**src/rtl/spi_ram_arbiter.sv**
```systemverilog
// spi_ram_arbiter
//   Round-robin controller that lets two requesters share one single-port
//   SPI RAM. Each granted request is turned into the RAM opcode sequence
//   (00 write address, 01 write data, 10 read address, 11 read fetch).
//   An address phase is skipped when the RAM already holds that address.
//   Completion is a registered one-cycle ack, with read data and a
//   timeout error flag.
//
// Ports
//   clk, rst_n           : clock, asynchronous active-low reset
//   req0/1               : request, held with stable fields until ack
//   we0/1                : 1 = write, 0 = read
//   addr0/1, wdata0/1    : request address / write data
//   ack0/1               : one-cycle completion pulse (registered)
//   rdata0/1             : read data, valid with ack, held otherwise
//   err0/1               : read timed out, valid with ack
//   ram_din              : {opcode[1:0], payload} command word to the RAM
//   ram_rx_valid         : command strobe to the RAM
//   ram_dout             : RAM read data
//   ram_tx_valid         : RAM read data valid (only looked at in RD_WAIT)
module spi_ram_arbiter #(
    parameter int MEM_WIDTH = 8,
    parameter int ADDR_SIZE = 8,
    parameter int TIMEOUT   = 4
) (
    input  logic                 clk,
    input  logic                 rst_n,
    input  logic                 req0,
    input  logic                 we0,
    input  logic [ADDR_SIZE-1:0] addr0,
    input  logic [MEM_WIDTH-1:0] wdata0,
    input  logic                 req1,
    input  logic                 we1,
    input  logic [ADDR_SIZE-1:0] addr1,
    input  logic [MEM_WIDTH-1:0] wdata1,
    output logic                 ack0,
    output logic                 ack1,
    output logic [MEM_WIDTH-1:0] rdata0,
    output logic [MEM_WIDTH-1:0] rdata1,
    output logic                 err0,
    output logic                 err1,
    output logic [MEM_WIDTH+1:0] ram_din,
    output logic                 ram_rx_valid,
    input  logic [MEM_WIDTH-1:0] ram_dout,
    input  logic                 ram_tx_valid
);

    localparam int CW = $clog2(TIMEOUT + 1);

    typedef enum logic [2:0] {
        IDLE, WR_ADDR, WR_DATA, RD_ADDR, RD_CMD, RD_WAIT, DONE
    } state_t;

    state_t                 state, state_nxt;

    // Latched request of the current owner
    logic                   owner;
    logic                   we_q;
    logic [ADDR_SIZE-1:0]   addr_q;
    logic [MEM_WIDTH-1:0]   wdata_q;
    logic                   last_grant;

    // Address caches: what the RAM's write / read address registers hold
    logic                   wc_vld, rc_vld;
    logic [ADDR_SIZE-1:0]   wc_addr, rc_addr;

    logic [CW-1:0]          cnt;

    // Control strobes from the next-state logic
    logic                   grant, grant_id;
    logic                   wc_load, rc_load;
    logic                   cnt_clr, cnt_inc;
    logic                   rd_ok, rd_to;

    // Selected requester fields during arbitration
    logic                   sel_we;
    logic [ADDR_SIZE-1:0]   sel_addr;
    logic [MEM_WIDTH-1:0]   addr_ext;

    always_comb begin
        addr_ext = '0;
        addr_ext[ADDR_SIZE-1:0] = addr_q;
    end

    // Tie goes to the requester not served last time
    always_comb begin
        grant_id = 1'b0;
        if (req0 && req1) grant_id = ~last_grant;
        else if (req1)    grant_id = 1'b1;
        sel_we   = grant_id ? we1   : we0;
        sel_addr = grant_id ? addr1 : addr0;
    end

    always_ff @(posedge clk or negedge rst_n) begin
        if (!rst_n) state <= IDLE;
        else        state <= state_nxt;
    end

    always_comb begin
        state_nxt    = state;
        ram_din      = '0;
        ram_rx_valid = 1'b0;
        grant        = 1'b0;
        wc_load      = 1'b0;
        rc_load      = 1'b0;
        cnt_clr      = 1'b0;
        cnt_inc      = 1'b0;
        rd_ok        = 1'b0;
        rd_to        = 1'b0;
        case (state)
            IDLE: begin
                if (req0 || req1) begin
                    grant = 1'b1;
                    if (sel_we)
                        state_nxt = (wc_vld && wc_addr == sel_addr) ? WR_DATA : WR_ADDR;
                    else
                        state_nxt = (rc_vld && rc_addr == sel_addr) ? RD_CMD : RD_ADDR;
                end
            end
            WR_ADDR: begin
                ram_din      = {2'b00, addr_ext};
                ram_rx_valid = 1'b1;
                wc_load      = 1'b1;
                state_nxt    = WR_DATA;
            end
            WR_DATA: begin
                ram_din      = {2'b01, wdata_q};
                ram_rx_valid = 1'b1;
                state_nxt    = DONE;
            end
            RD_ADDR: begin
                ram_din      = {2'b10, addr_ext};
                ram_rx_valid = 1'b1;
                rc_load      = 1'b1;
                state_nxt    = RD_CMD;
            end
            RD_CMD: begin
                // Fetch opcode is presented without a strobe
                ram_din   = {2'b11, {MEM_WIDTH{1'b0}}};
                cnt_clr   = 1'b1;
                state_nxt = RD_WAIT;
            end
            RD_WAIT: begin
                if (ram_tx_valid) begin
                    rd_ok     = 1'b1;
                    state_nxt = DONE;
                end else if (cnt == CW'(TIMEOUT)) begin
                    rd_to     = 1'b1;
                    state_nxt = DONE;
                end else begin
                    cnt_inc = 1'b1;
                end
            end
            DONE:    state_nxt = IDLE;
            default: state_nxt = IDLE;
        endcase
    end

    // Request latch and arbitration history
    always_ff @(posedge clk or negedge rst_n) begin
        if (!rst_n) begin
            owner      <= 1'b0;
            we_q       <= 1'b0;
            addr_q     <= '0;
            wdata_q    <= '0;
            last_grant <= 1'b1;
        end else if (grant) begin
            owner      <= grant_id;
            we_q       <= sel_we;
            addr_q     <= sel_addr;
            wdata_q    <= grant_id ? wdata1 : wdata0;
            last_grant <= grant_id;
        end
    end

    // Address caches; a timeout leaves the RAM state unknown, so drop both
    always_ff @(posedge clk or negedge rst_n) begin
        if (!rst_n) begin
            wc_vld  <= 1'b0;
            wc_addr <= '0;
            rc_vld  <= 1'b0;
            rc_addr <= '0;
        end else if (rd_to) begin
            wc_vld <= 1'b0;
            rc_vld <= 1'b0;
        end else begin
            if (wc_load) begin
                wc_vld  <= 1'b1;
                wc_addr <= addr_q;
            end
            if (rc_load) begin
                rc_vld  <= 1'b1;
                rc_addr <= addr_q;
            end
        end
    end

    always_ff @(posedge clk or negedge rst_n) begin
        if (!rst_n)       cnt <= '0;
        else if (cnt_clr) cnt <= '0;
        else if (cnt_inc) cnt <= cnt + 1'b1;
    end

    // Completion outputs: registered so ack/err/rdata line up in DONE
    always_ff @(posedge clk or negedge rst_n) begin
        if (!rst_n) begin
            ack0   <= 1'b0;
            ack1   <= 1'b0;
            err0   <= 1'b0;
            err1   <= 1'b0;
            rdata0 <= '0;
            rdata1 <= '0;
        end else begin
            ack0 <= (state_nxt == DONE) && (state != DONE) && !owner;
            ack1 <= (state_nxt == DONE) && (state != DONE) &&  owner;
            err0 <= rd_to && !owner;
            err1 <= rd_to &&  owner;
            if (rd_ok) begin
                if (owner) rdata1 <= ram_dout;
                else       rdata0 <= ram_dout;
            end else if (rd_to) begin
                if (owner) rdata1 <= '0;
                else       rdata0 <= '0;
            end
        end
    end

    // we_q only steers the path choice at grant time; kept for debug visibility
    logic unused_we;
    assign unused_we = we_q;

endmodule

```
**config.mk**
```make
export PLATFORM = ihp-sg13g2
export DESIGN_NAME = spi_ram_arbiter
export DESIGN_NICKNAME = d
export VERILOG_FILES = /design/src/rtl/spi_ram_arbiter.sv
export SDC_FILE = /design/constraint.sdc
export NUM_CORES = 1
export LEC_CHECK = 0
export ABC_AREA = 1
export BUFFER_PORTS_ARGS = -buffer_cell sg13g2_buf_2
export CAP_MARGIN = 20
export CORE_MARGIN = 20
export CORE_UTILIZATION = 55
export CTS_BUF_LIST = sg13g2_buf_4 sg13g2_buf_8
export CTS_CLUSTER_SIZE = 7
export DETAILED_ROUTE_END_ITERATION = 10
export PLACE_DENSITY_LB_ADDON = 0.08
export SLEW_MARGIN = 10
export SYNTH_ARGS = -nofsm -noshare
export SYNTH_HDL_FRONTEND = slang
export SYNTH_SLANG_ARGS = --single-unit
```
**constraint.sdc**
```tcl
create_clock -name clk -period 1.6 [get_ports clk]
set_clock_uncertainty 0.2 [all_clocks]
set_input_delay 0.16 -clock clk [delete_from_list [all_inputs] [get_ports clk]]
set_output_delay 0.16 -clock clk [all_outputs]
set_load 0.005 [all_outputs]
```
**ihp-sg13g2_excerpts/config.mk**
```make
# From ihp-sg13g2/config.mk (excerpt)
# The design's config.mk overrides what is set with ?=.
export DONT_USE_CELLS += \
sg13g2_lgcp_1 \
sg13g2_sighold \
sg13g2_slgcp_1 \
sg13g2_dfrbp_2
export CORE_MARGIN ?= 17.5
export PLACE_DENSITY ?= 0.65
export MIN_ROUTING_LAYER    ?= Metal2
export MAX_ROUTING_LAYER    ?= Metal5
```
**ihp-sg13g2_excerpts/tech.lef**
```lef
# From ihp-sg13g2/lef/sg13g2_tech.lef (excerpt)
LAYER Metal2
  TYPE ROUTING ;
  DIRECTION VERTICAL ;
  PITCH 0.48 ;
  WIDTH 0.20 ;
END Metal2
LAYER Metal3
  TYPE ROUTING ;
  DIRECTION HORIZONTAL ;
  PITCH 0.42 ;
  WIDTH 0.20 ;
END Metal3
LAYER Metal4
  TYPE ROUTING ;
  DIRECTION VERTICAL ;
  PITCH 0.48 ;
  WIDTH 0.20 ;
END Metal4
LAYER Metal5
  TYPE ROUTING ;
  DIRECTION HORIZONTAL ;
  PITCH 0.42 ;
  WIDTH 0.20 ;
END Metal5
# From ihp-sg13g2/lef/sg13g2_stdcell.lef (excerpt)
SITE CoreSite
  CLASS CORE ;
  SIZE 0.48 BY 3.78 ;
END CoreSite
```
**ihp-sg13g2_excerpts/setRC.tcl**
```tcl
# From ihp-sg13g2/setRC.tcl (excerpt)
# kohm/um and pF/um, for estimates until the routed wires are extracted.
set_layer_rc -layer Metal2 -resistance 2.53519E-03 -capacitance 1.69121E-04
set_layer_rc -layer Metal3 -resistance 1.54329E-03 -capacitance 1.82832E-04
set_layer_rc -layer Metal4 -resistance 6.31424E-04 -capacitance 1.66454E-04
set_layer_rc -layer Metal5 -resistance 6.84051E-04 -capacitance 8.57431E-05
set_wire_rc -signal -resistance 2.07259E-03 -capacitance 1.73072E-04
set_wire_rc -clock -resistance 2.48603E-03 -capacitance 1.44812E-04
```
**ihp-sg13g2_excerpts/cells.lib**
```liberty
/* Parts of the Liberty data used for synthesis and timing (excerpt, values as in the source).
   Cells: for some kinds of gate, the type with the most total area after synthesis of run 1. It
   also covers part of the worst setup path after layout of run 1. Delay tables are given for some
   arcs of that path. Everything else is left out. */
/* ihp-sg13g2/lib/sg13g2_stdcell_typ_1p20V_25C.lib */
library (sg13g2_stdcell_typ_1p20V_25C) {
  delay_model : table_lookup;
  capacitive_load_unit (1,pf);
  leakage_power_unit : "1pW";
  time_unit : "1ns";
  voltage_unit : "1V";
  nom_temperature : 25;
  nom_voltage : 1.2;
  operating_conditions (sg13g2_stdcell_typ_1p20V_25C) {
    process : 1;
    temperature : 25;
    voltage : 1.2;
  }
  lu_table_template (TIMING_DELAY_7x7ds1) {
    variable_1 : input_net_transition;
    variable_2 : total_output_net_capacitance;
  }
  cell (sg13g2_buf_2) {
    area : 9.072;
    pin (X) {
      direction : "output";
      function : "A";
      max_capacitance : 0.6;
      timing () {
        related_pin : "A";
        timing_sense : positive_unate;
        timing_type : combinational;
        cell_fall (TIMING_DELAY_7x7ds1) {
          index_1 ("0.0186, 0.0966, 0.174, 0.3294, 0.6408, 1.263, 2.5074");
          index_2 ("0.001, 0.0468, 0.078, 0.1296, 0.216, 0.36, 0.6");
          values ( \
            "0.0610477, 0.122568, 0.157706, 0.215185, 0.311077, 0.470558, 0.736255", \
            "0.0973287, 0.160149, 0.195372, 0.252816, 0.348678, 0.508213, 0.773823", \
            "0.121182, 0.185907, 0.221283, 0.278717, 0.374545, 0.533945, 0.799671", \
            "0.154834, 0.224317, 0.259635, 0.317004, 0.4127, 0.572011, 0.837483", \
            "0.200369, 0.278554, 0.314848, 0.371552, 0.466412, 0.625818, 0.890958", \
            "0.25536, 0.348347, 0.386094, 0.442896, 0.537948, 0.696205, 0.961124", \
            "0.323575, 0.436744, 0.478766, 0.539276, 0.635419, 0.794093, 1.05872" \
          );
        }
      }
    }
    pin (A) {
      direction : "input";
      capacitance : 0.00261926;
      rise_capacitance : 0.002663;
      fall_capacitance : 0.00257552;
    }
  }
  cell (sg13g2_dfrbpq_1) {
    area : 48.9888;
    cell_leakage_power : 510.516;
    pin (Q) {
      direction : "output";
      function : "IQ";
      max_capacitance : 0.3;
    }
    pin (CLK) {
      direction : "input";
      capacitance : 0.00276968;
      rise_capacitance : 0.00296935;
      fall_capacitance : 0.00253673;
    }
    pin (D) {
      direction : "input";
      capacitance : 0.00141962;
      rise_capacitance : 0.00140953;
      fall_capacitance : 0.00142972;
    }
    pin (RESET_B) {
      direction : "input";
      capacitance : 0.00508666;
      rise_capacitance : 0.00509659;
      fall_capacitance : 0.00507838;
    }
    ff (IQ,IQN) {
      clear : "RESET_B'";
      clocked_on : "CLK";
      next_state : "D";
    }
  }
  cell (sg13g2_inv_1) {
    area : 5.4432;
    cell_leakage_power : 63.0032;
    pin (Y) {
      direction : "output";
      function : "!(A)";
      max_capacitance : 0.3;
    }
    pin (A) {
      direction : "input";
      capacitance : 0.00286745;
      rise_capacitance : 0.0029192;
      fall_capacitance : 0.00281571;
    }
  }
  cell (sg13g2_mux2_1) {
    area : 18.144;
    cell_leakage_power : 246.339;
    pin (X) {
      direction : "output";
      function : "(!S*A0)+(S*A1)";
      max_capacitance : 0.3;
    }
    pin (A0) {
      direction : "input";
      capacitance : 0.00278055;
      rise_capacitance : 0.00282301;
      fall_capacitance : 0.00273808;
    }
    pin (A1) {
      direction : "input";
      capacitance : 0.00288461;
      rise_capacitance : 0.0029269;
      fall_capacitance : 0.00284232;
    }
    pin (S) {
      direction : "input";
      capacitance : 0.00505031;
      rise_capacitance : 0.00509659;
      fall_capacitance : 0.00500403;
    }
  }
  cell (sg13g2_nand2_1) {
    area : 7.2576;
    cell_leakage_power : 81.2456;
    pin (Y) {
      direction : "output";
      function : "!(A*B)";
      max_capacitance : 0.3;
      timing () {
        related_pin : "B";
        timing_sense : negative_unate;
        timing_type : combinational;
        cell_rise (TIMING_DELAY_7x7ds1) {
          index_1 ("0.0186, 0.0966, 0.174, 0.3294, 0.6408, 1.263, 2.5074");
          index_2 ("0.001, 0.0234, 0.039, 0.0648, 0.108, 0.18, 0.3");
          values ( \
            "0.0264791, 0.090237, 0.133536, 0.204924, 0.324401, 0.523744, 0.855106", \
            "0.0522366, 0.133473, 0.178013, 0.249646, 0.36911, 0.568743, 0.899858", \
            "0.0659379, 0.1681, 0.217453, 0.29175, 0.411651, 0.610547, 0.942475", \
            "0.0840519, 0.222351, 0.284003, 0.369849, 0.497313, 0.699015, 1.03054", \
            "0.106256, 0.301444, 0.384298, 0.495999, 0.649235, 0.869541, 1.20945", \
            "0.131124, 0.403961, 0.522651, 0.673976, 0.877915, 1.15026, 1.53505", \
            "0.154918, 0.530652, 0.699457, 0.919187, 1.20134, 1.57142, 2.06205" \
          );
        }
      }
    }
    pin (A) {
      direction : "input";
      capacitance : 0.00288593;
      rise_capacitance : 0.00292764;
      fall_capacitance : 0.00284422;
    }
    pin (B) {
      direction : "input";
      capacitance : 0.00297812;
      rise_capacitance : 0.00309603;
      fall_capacitance : 0.0028602;
    }
  }
  cell (sg13g2_o21ai_1) {
    area : 9.072;
    cell_leakage_power : 126.64;
    pin (Y) {
      direction : "output";
      function : "!((A1+A2)*B1)";
      max_capacitance : 0.3;
    }
    pin (A1) {
      direction : "input";
      capacitance : 0.00337155;
      rise_capacitance : 0.00346418;
      fall_capacitance : 0.00327892;
    }
    pin (A2) {
      direction : "input";
      capacitance : 0.0033406;
      rise_capacitance : 0.00352754;
      fall_capacitance : 0.00315366;
    }
    pin (B1) {
      direction : "input";
      capacitance : 0.00320963;
      rise_capacitance : 0.00329962;
      fall_capacitance : 0.00311964;
    }
  }
}
```
* Cells and area after synthesis of run 1, for the excerpt's cell types
Instances and area:
- dfrbpq_1 | number 62, area 3037.3 um^2
- nand2_1 | number 69, area 500.8 um^2
- o21ai_1 | number 37, area 335.7 um^2
- mux2_1 | number 16, area 290.3 um^2
- inv_1 | number 36, area 196.0 um^2
- buf_2 | number 2, area 18.1 um^2
- other types (20) | number 121, area 1184.6 um^2
- total | number 343, area 5562.8 um^2

* Cell delays on the worst setup path of the routed design of run 1
Loads are pin plus wire capacitance. Wire resistance can move a delay away from a plain table lookup.
Launch: path kind input to register, arrival at the input port 0.1600 ns
Arc by arc:
- dlygate4sd3_1 | timing arc A -> X, edge in and out fall -> fall, wire delay to the input 0.0000 ns, input transition 0.0001 ns, fanout 1, output load 0.0072 pF, arc delay 0.3703 ns
- buf_2 | timing arc A -> X, edge in and out fall -> fall, wire delay to the input 0.0001 ns, input transition 0.0486 ns, fanout 4, output load 0.0209 pF, arc delay 0.1018 ns
- nand2_2 | timing arc B -> Y, edge in and out fall -> rise, wire delay to the input 0.0002 ns, input transition 0.0442 ns, fanout 8, output load 0.0462 pF, arc delay 0.1035 ns
- buf_8 | timing arc A -> X, edge in and out rise -> rise, wire delay to the input 0.0005 ns, input transition 0.1067 ns, fanout 5, output load 0.0202 pF, arc delay 0.1045 ns
- nand2_1 | timing arc A -> Y, edge in and out rise -> fall, wire delay to the input 0.0002 ns, input transition 0.0273 ns, fanout 1, output load 0.0059 pF, arc delay 0.0537 ns
- nand2_2 | timing arc A -> Y, edge in and out fall -> rise, wire delay to the input 0.0000 ns, input transition 0.0454 ns, fanout 2, output load 0.0100 pF, arc delay 0.0414 ns
- dlygate4sd3_1 | timing arc A -> X, edge in and out rise -> rise, wire delay to the input 0.0001 ns, input transition 0.0441 ns, fanout 2, output load 0.0099 pF, arc delay 0.3893 ns
- nand4_1 | timing arc D -> Y, edge in and out rise -> fall, wire delay to the input 0.0001 ns, input transition 0.0594 ns, fanout 1, output load 0.0039 pF, arc delay 0.1194 ns
- nand2_1 | timing arc B -> Y, edge in and out fall -> rise, wire delay to the input 0.0000 ns, input transition 0.0871 ns, fanout 1, output load 0.0042 pF, arc delay 0.0604 ns
- nand2_1 | timing arc A -> Y, edge in and out rise -> fall, wire delay to the input 0.0000 ns, input transition 0.0431 ns, fanout 1, output load 0.0018 pF, arc delay 0.0410 ns
End of the path: data arrival time 1.5466 ns, required time 1.6039 ns, setup slack 0.0573 ns

==> flow_metrics.env, run 1 <==
export IMPL_fillers=380
export IMPL_place_inst=443
export IMPL_timing_critical_path_fanout_max=8
export IMPL_fanout_violations=1
export IMPL_max_slew_worst_pin_slew_ns=0.2312
export IMPL_final_net_count=554
export IMPL_maxClockFrequency_ghz=0.6482
export IMPL_worstHoldPathCells=5
export IMPL_drive_above_1_share_pct=26.04
export IMPL_globalRoute_totalOverflow=0
export IMPL_wire_per_inst_um=24.18
export IMPL_r2r_end="state[0]$_DFF_PN0_"
export IMPL_worstRegToRegCells=10
export IMPL_routed_via_count=2807
export IMPL_count_of_mapped_cells_out_of_synthesis=343
export IMPL_crit_required_ns=1.60
export IMPL_irDropWorstVdd_mv=9.912
export IMPL_cts_num_sinks=62
export IMPL_synth_warning_count=1
export IMPL_cts_made_buffers=17
export IMPL_area_growth_synth_to_final_pct=36.33
export IMPL_place_area_um2=6410
export IMPL_cap_viol_max_count=0
export IMPL_drtAntennaViolNets=0
export IMPL_grt_use_metal2_pct=24.25
export IMPL_io_pins=78
export IMPL_share_of_synthesized_cell_area_in_and_or_nand_and_nor_gates_pct=23.32
export IMPL_worst_path_buf_inv=4
export IMPL_gr_metal4_demand_resource_pct=0
export IMPL_synth_comb_area_leader="simple AND/OR/NAND/NOR gates"
export IMPL_seq_area_frac_synth_pct=54.60
export IMPL_clk_insertion_delay_late_ns=0.33
export IMPL_final_core_util_pct=80.00
export IMPL_power_density_nw_per_um2=769.9
export IMPL_globalRouteTotalUtil_pct=8.789
export IMPL_postSynthNetCount=390
export IMPL_startpoint="req1"
export IMPL_cp_num_cells=10
export IMPL_timing_critical_path_mode_cell="sg13g2_nand2_1"
export IMPL_timing_hold_violations_final=1
export IMPL_cp_arrival_ns=1.55
export IMPL_cts_htree_levels=4
export IMPL_critical_path_reg2reg_startpoint="last_grant$_DFFE_PN1P_"
export IMPL_place_worst_setup_slack_ns=0.07018
export IMPL_setup_worst_path_end_class="flip-flop"
export IMPL_period_minus_slack_ns=1.543
export IMPL_complex_gate_fraction_of_the_synthesized_area_pct=9.619
export IMPL_holdCritPathClass="in -> reg"
export IMPL_place_detailed_hpwl_mm=9.050
export IMPL_drt_total_wl_mm=12.26
export IMPL_numPortBuffers=77
export IMPL_grt_start_max_net_pins=17
export IMPL_gr_max_usage_layer="Metal2"
export IMPL_floorplan_initialDensity_pct=58.68
export IMPL_fp_coreArea_um2=9480
export IMPL_critPathLaunchType="input pin"
export IMPL_dieArea_um2=19760
export IMPL_tritoncts="built"
export IMPL_worst_slack_ns=0.05734
export IMPL_timing_final_crit_share_pct=96.42
export IMPL_violated_checks="negative hold slack, max-fanout violations"
export IMPL_ys_seq_elements=62
export IMPL_setup_worst_path_end="state[0]$_DFF_PN0_"
export IMPL_worstPathCellList="dlygate4sd3_1, buf_2, nand2_2, buf_8, nand2_1, nand2_2, dlygate4sd3_1, nand4_1, nand2_1, nand2_1"
export IMPL_maxSlewViolCount=0
export IMPL_flip_flop_and_latch_area_um2=3041
export IMPL_run_status="complete, but fails checks"
export IMPL_timing_setup_critical_path_class="in -> reg"
export IMPL_die_h_um=140.6
export IMPL_tapCellCount=0
export IMPL_diodes=0
export IMPL_detailedRoute_firstPassIterationCount=4
export IMPL_antenna_violations_before_repair=0
export IMPL_metal3_grt_util_pct=12.43
export IMPL_slowest_library_cell_on_the_worst_path="sg13g2_dlygate4sd3_1"
export IMPL_cellLeakagePower_nw=183.3
export IMPL_finish_instance_area_um2=7584
export IMPL_maxSlewHeadroom_pct=90.78
export IMPL_synth_area_mux_share_pct=5.219
export IMPL_syn_area_um2=5563
export IMPL_cts_path_max_buffers=2
export IMPL_die_w_um=140.6
export IMPL_cts_clk_pin_slew_worst_paths_ns=0.03
export IMPL_grt_pass1_wl_mm=19.10
export IMPL_timing_hold_ws_ns=-0.009869
export IMPL_dr_first_iter_drc_count=157
export IMPL_drc_errors=0
export IMPL_finalSetupViolations=0
export IMPL_drt_vias_per_instance=5.536
export IMPL_rows=25
export IMPL_stdcell_count=507
export IMPL_first_global_vias=2909
export IMPL_ctsRootBufferMaster="sg13g2_buf_4"
export IMPL_gpl_final_weighted_congestion=0.5172
export IMPL_post_synth_cell_area_avg_um2=16.22
export IMPL_ys_types=26
export IMPL_crit_path_max_incr_delay_ns=0.39
export IMPL_multi_input_comb_area_um2=2239
export IMPL_crit_family="buffers and inverters"
export IMPL_rrSetupSlack_ns=0.10
export IMPL_synth_xor_area_share_pct=1.827
==> flip-flops by register name (all words and copies together), names as in the netlist, 3 cells and up <==
| name | count |
|---|---|
| rc_addr | 8 |
| cnt | 3 |
| addr_ext | 8 |
| rdata0 | 8 |
| rdata1 | 8 |
| state | 3 |
| wc_addr | 8 |
| wdata_q | 8 |
==> power breakdown <==
group	switching (mW)	internal [mW]	total (mW)
combinational	0.852	0.710	1.56
sequential	0.220	2.89	3.11
clock	0.411	0.754	1.17
total	1.48	4.36	5.84
==> cells by family (layout without fill, tap and decap cells) <==
kind of cell / Yosys count / after routing
XOR/XNOR: 7 / 7
buffers and inverters: 45 / 209
flip-flops: 62 / 62
AND/OR/NAND/NOR: 155 / 155
AO/OA/AOI/OAI: 58 / 58
multiplexers: 16 / 16
==> worst min-delay path: stages <==
cell and delay, ns:
sg13g2_buf_2 0.05, sg13g2_inv_1 0.03, sg13g2_nand3_1 0.05, sg13g2_nand2_2 0.08, sg13g2_a21oi_1 0.08
==> Yosys cell counts (all sizes together) <==
cell type / n / area [um^2]
dfrbpq: 62 / 3037
mux2: 16 / 290.3
nor2b: 11 / 107.0
nand3: 22 / 199.6
xnor2: 6 / 87.09
inv: 39 / 221.4
buf: 6 / 79.83
nand2b: 7 / 63.50
nand2: 77 / 587.9
o21ai: 37 / 335.7
nor4: 1 / 21.77
nand4: 1 / 10.89
a22oi: 5 / 54.24
xor2: 1 / 14.52
a21oi: 16 / 145.2
nand3b: 1 / 12.70
nor3: 4 / 50.80
nor2: 31 / 243.1
==> stage by stage <==
stage / setup TNS (ns) / total power, mW
2_1_floorplan: 0 / 3.980
3_3_place_gp: 0 / 4.498
3_5_place_dp: 0 / 4.542
4_1_cts: 0 / 5.832
5_1_grt: -0.001600 / 6.160
6_report: 0 / 5.839
==> how the worst min path moves through the flow <==
stage,startpoint,endpoint,slack (ns)
after floorplan,rst_n,ack0$_DFF_PN0_,0.06
after global placement,addr_ext[0]$_DFFE_PN0P_,wc_addr[0]$_DFFE_PN0P_,0.08
after detailed placement,addr_ext[0]$_DFFE_PN0P_,wc_addr[0]$_DFFE_PN0P_,0.08
after CTS,addr1[1],addr_ext[1]$_DFFE_PN0P_,0.002
after global routing,addr1[2],addr_ext[2]$_DFFE_PN0P_,-0.0004
final,addr1[2],addr_ext[2]$_DFFE_PN0P_,-0.01
==> placed cells by master, fill, tap and decap left out <==
master,count
sg13g2_buf_2,84
sg13g2_nand2_1,67
sg13g2_dfrbpq_1,60
sg13g2_dlygate4sd3_1,43
sg13g2_inv_1,37
sg13g2_o21ai_1,37
sg13g2_nor2_1,24
sg13g2_nand3_1,22
sg13g2_buf_1,21
sg13g2_buf_8,18
sg13g2_a21oi_1,16
sg13g2_mux2_1,16
sg13g2_nand2_2,10
sg13g2_nor2b_1,9
sg13g2_nor2_2,7
sg13g2_nand2b_1,7
sg13g2_xnor2_1,6
sg13g2_a22oi_1,5
sg13g2_inv_2,3
sg13g2_nor2b_2,2
sg13g2_nor3_1,2
sg13g2_nor3_2,2
sg13g2_buf_4,2
sg13g2_dfrbpq_2,2
sg13g2_inv_4,1
sg13g2_nand3b_1,1
sg13g2_nor4_2,1
sg13g2_xor2_1,1
sg13g2_nand4_1,1
==> area by class of cell <==
cell class / count / area share, %
Clock buffer: 17 / 5.167
Inverter: 39 / 2.943
Clock inverter: 2 / 0.1435
Sequential cell: 62 / 40.10
Timing Repair Buffer: 151 / 22.13
Multi-Input combinational cell: 236 / 29.52
==> per-layer routing <==
layer,wire length (um),vias to the layer above
Metal4,536,5
Metal1,-,1504
Metal3,4865,76
Metal5,41,-
Metal2,6814,1222
==> what timing repair did <==
action / in CTS / in global routing
hold buffers: 43 / 0
setup buffers: 0 / 2
cloned: 0 / 0
resized for setup: 4 / 9
pin swaps: 0 / 2
hold endpoints to repair: 46 / 0
endpoints found under the setup margin: 8 / 13
Note: power is estimated with default switching activity, not from simulation.
==> run 2, diff against run 1 <==
- CORE_UTILIZATION: 55 -> 54
- CTS_BUF_LIST: sg13g2_buf_4 sg13g2_buf_8 -> sg13g2_buf_4 sg13g2_buf_8 sg13g2_buf_16
- MAX_ROUTING_LAYER: not set -> Metal4
==> run 2 against run 1 <==
The run ends with max-fanout violations unresolved. Power rose by 20%. Highest routed layer is now Metal4. Critical endpoint is now owner$_DFFE_PN0P_. Worst hold slack improved by 0.037 ns. First-iteration DRC count fell by 2.5%. Non-clock buffer count rose by 24. Combinational power rose by 16%. Via count rose by 7.6%. Clock power rose by 79%. Count of clock-buffer cells in the layout did not move.
==> flow_metrics.env, run 2 (synthesis results as in run 1) <==
export IMPL_drc_errors=0
export IMPL_globalRouteTotalUtil_pct=12.86
export IMPL_drt_metal2_wl_mm=7.034
export IMPL_diodes=0
export IMPL_slowest_library_cell_on_the_worst_path="sg13g2_dlygate4sd3_1"
export IMPL_cellLeakagePower_nw=197.4
export IMPL_final_cell_mix="88 x sg13g2_buf_2, 66 x sg13g2_nand2_1, 59 x sg13g2_dfrbpq_1"
export IMPL_power_density_nw_per_um2=860.6
export IMPL_maxSlewHeadroom_pct=86.88
export IMPL_floorplan_initialDensity_pct=55.89
export IMPL_finalSetupViolations=0
export IMPL_crit_path_max_incr_delay_ns=0.38
export IMPL_fp_coreArea_um2=9954
export IMPL_setup_repair_after_global_routing_missed_its_margin="yes"
export IMPL_r2r_end="owner$_DFFE_PN0P_"
export IMPL_maxSlewViolCount=0
export IMPL_crit_required_ns=1.74
export IMPL_dieArea_um2=20020
export IMPL_routed_via_count=3020
export IMPL_worstPathCellList="nor4_2, inv_2, nor2_2, buf_2, a21oi_1, dlygate4sd3_1"
export IMPL_globalRoute_totalOverflow=0
export IMPL_grt_start_max_net_pins=17
export IMPL_place_worst_setup_slack_ns=0.1110
export IMPL_timing_setup_critical_path_class="reg -> reg"
export IMPL_gpl_final_weighted_congestion=0.6611
export IMPL_wire_per_inst_um=24.80
export IMPL_cts_htree_levels=4
export IMPL_rows=26
export IMPL_fillers=348
export IMPL_setup_worst_path_end_class="flip-flop"
export IMPL_cp_arrival_ns=1.68
export IMPL_flip_flop_and_latch_area_um2=3043
export IMPL_cts_clk_pin_slew_worst_paths_ns=0.03
export IMPL_worstHoldPathCells=10
export IMPL_violated_checks="max-fanout violations"
export IMPL_cts_path_max_buffers=2
export IMPL_tapCellCount=0
export IMPL_period_minus_slack_ns=1.541
export IMPL_maxClockFrequency_ghz=0.6491
export IMPL_final_core_util_pct=82.12
export IMPL_min_delay_start="we1"
export IMPL_metal4RoutedLength_um=547
export IMPL_numPortBuffers=77
export IMPL_drtAntennaViolNets=0
export IMPL_timing_critical_path_fanout_max=6
export IMPL_cts_num_sinks=62
export IMPL_drive_above_1_share_pct=26.55
export IMPL_p_total_mw=7.035
export IMPL_drt_vias_per_instance=5.687
export IMPL_die_h_um=141.5
export IMPL_stdcell_count=531
export IMPL_dr_first_iter_drc_count=153
export IMPL_cap_viol_max_count=0
export IMPL_drt_total_wl_mm=13.17
export IMPL_tritoncts="built"
export IMPL_first_global_vias=3024
export IMPL_worst_slack_ns=0.05945
export IMPL_detailedRoute_firstPassIterationCount=4
export IMPL_final_net_count=578
export IMPL_fanout_violations=1
export IMPL_ctsRootBufferMaster="sg13g2_buf_4"
export IMPL_rrSetupSlack_ns=0.06
export IMPL_critPathLaunchType="flip-flop"
export IMPL_cts_made_buffers=17
export IMPL_antenna_violations_before_repair=0
export IMPL_setup_total_negative_slack_ns=0
export IMPL_area_growth_synth_to_final_pct=46.93
export IMPL_timing_hold_violations_final=0
export IMPL_timing_final_crit_share_pct=96.28
export IMPL_die_w_um=141.5
export IMPL_place_inst=443
export IMPL_irDropWorstVdd_mv=19.70
export IMPL_clk_insertion_delay_late_ns=0.46
export IMPL_wl_metal3_mm=5.587
export IMPL_hold_path_end="state[2]$_DFF_PN0_"
export IMPL_multi_input_comb_area_um2=2243
export IMPL_mostFrequentLayoutCell="sg13g2_buf_2"
export IMPL_max_slew_worst_pin_slew_ns=0.3289
export IMPL_grt_pass1_wl_mm=20.14
export IMPL_critical_path_reg2reg_startpoint="state[0]$_DFF_PN0_"
export IMPL_io_pins=78
export IMPL_place_detailed_hpwl_mm=9.210
export IMPL_run_status="complete, but fails checks"
export IMPL_holdCritPathClass="in -> reg"
export IMPL_worstRegToRegCells=6
-- run 2: cell types whose count changed in the layout (fill, tap and decap cells not counted), moves of 4 or more --
cell                  change
sg13g2_buf_16            +16
sg13g2_buf_2              +4
sg13g2_buf_8             -17
sg13g2_buf_1             +14
sg13g2_dlygate4sd3_1      +5
-- run 2: area by class of cell --
| type | instances | share of cell area (%) |
|---|---|---|
| clock inverters | 2 | 0.1332 |
| clock buffers | 17 | 9.057 |
| inverters | 39 | 2.863 |
| repair buffers | 175 | 23.29 |
| flip-flops and latches | 62 | 37.23 |
| multi-input cells | 236 | 27.44 |
-- run 2: worst max-delay path: cells and delay by family, from the launching register on --
kind / cells / cell delay [ns]
flip-flops: 1 / 0.23
AND/OR/NAND/NOR: 2 / 0.35
AO/OA/AOI/OAI: 1 / 0.03
buffers and inverters: 3 / 0.61
-- run 2: through the flow --
step | hold slack (ns) | instance area, um^2
after floorplan | 0.05701 | 5563
after global placement | 0.08169 | 6403
after detailed placement | 0.08517 | 6403
after CTS | 0.006360 | 8069
after global routing | 0.04989 | 8174
final | 0.02759 | 8174
-- run 2: per-layer routing --
metal   part of all wire [%]  up-vias  GRT usage (%)
Metal3                    42       80          13.88
Metal1                     -     1547              -
Metal5                     0        -              -
Metal4                   4.2        0         0.3549
Metal2                    53     1393          24.02
-- run 2: worst max path at each step --
stage / start / end / slack [ns] / cells past startpoint
final: state[0]$_DFF_PN0_ / owner$_DFFE_PN0P_ / 0.06 / 6
after detailed placement: req0 / state[0]$_DFF_PN0_ / 0.11 / 12
after global routing: state[0]$_DFF_PN0_ / ram_din[6] / -0.03 / 6
after floorplan: last_grant$_DFFE_PN1P_ / state[0]$_DFF_PN0_ / 0.30 / 11
after CTS: state[1]$_DFF_PN0_ / wdata_q[0]$_DFFE_PN0P_ / 0.01 / 7
after global placement: req0 / state[0]$_DFF_PN0_ / 0.16 / 12
-- run 2: where the power goes --
| part | switching, mW | total (mW) | internal [mW] |
|---|---|---|---|
| registers | 0.241 | 3.13 | 2.89 |
| logic | 0.932 | 1.81 | 0.881 |
| clock network | 0.559 | 2.09 | 1.53 |
-- run 2: what timing repair did --
item                       in CTS  in global routing
setup endpoints to repair       9                 19
hold endpoints to repair       71                  1
resized for setup              12                 18
gates cloned                    0                  0
hold buffers                   48                  1
setup buffers                  12                 12
pin swaps                       2                  7
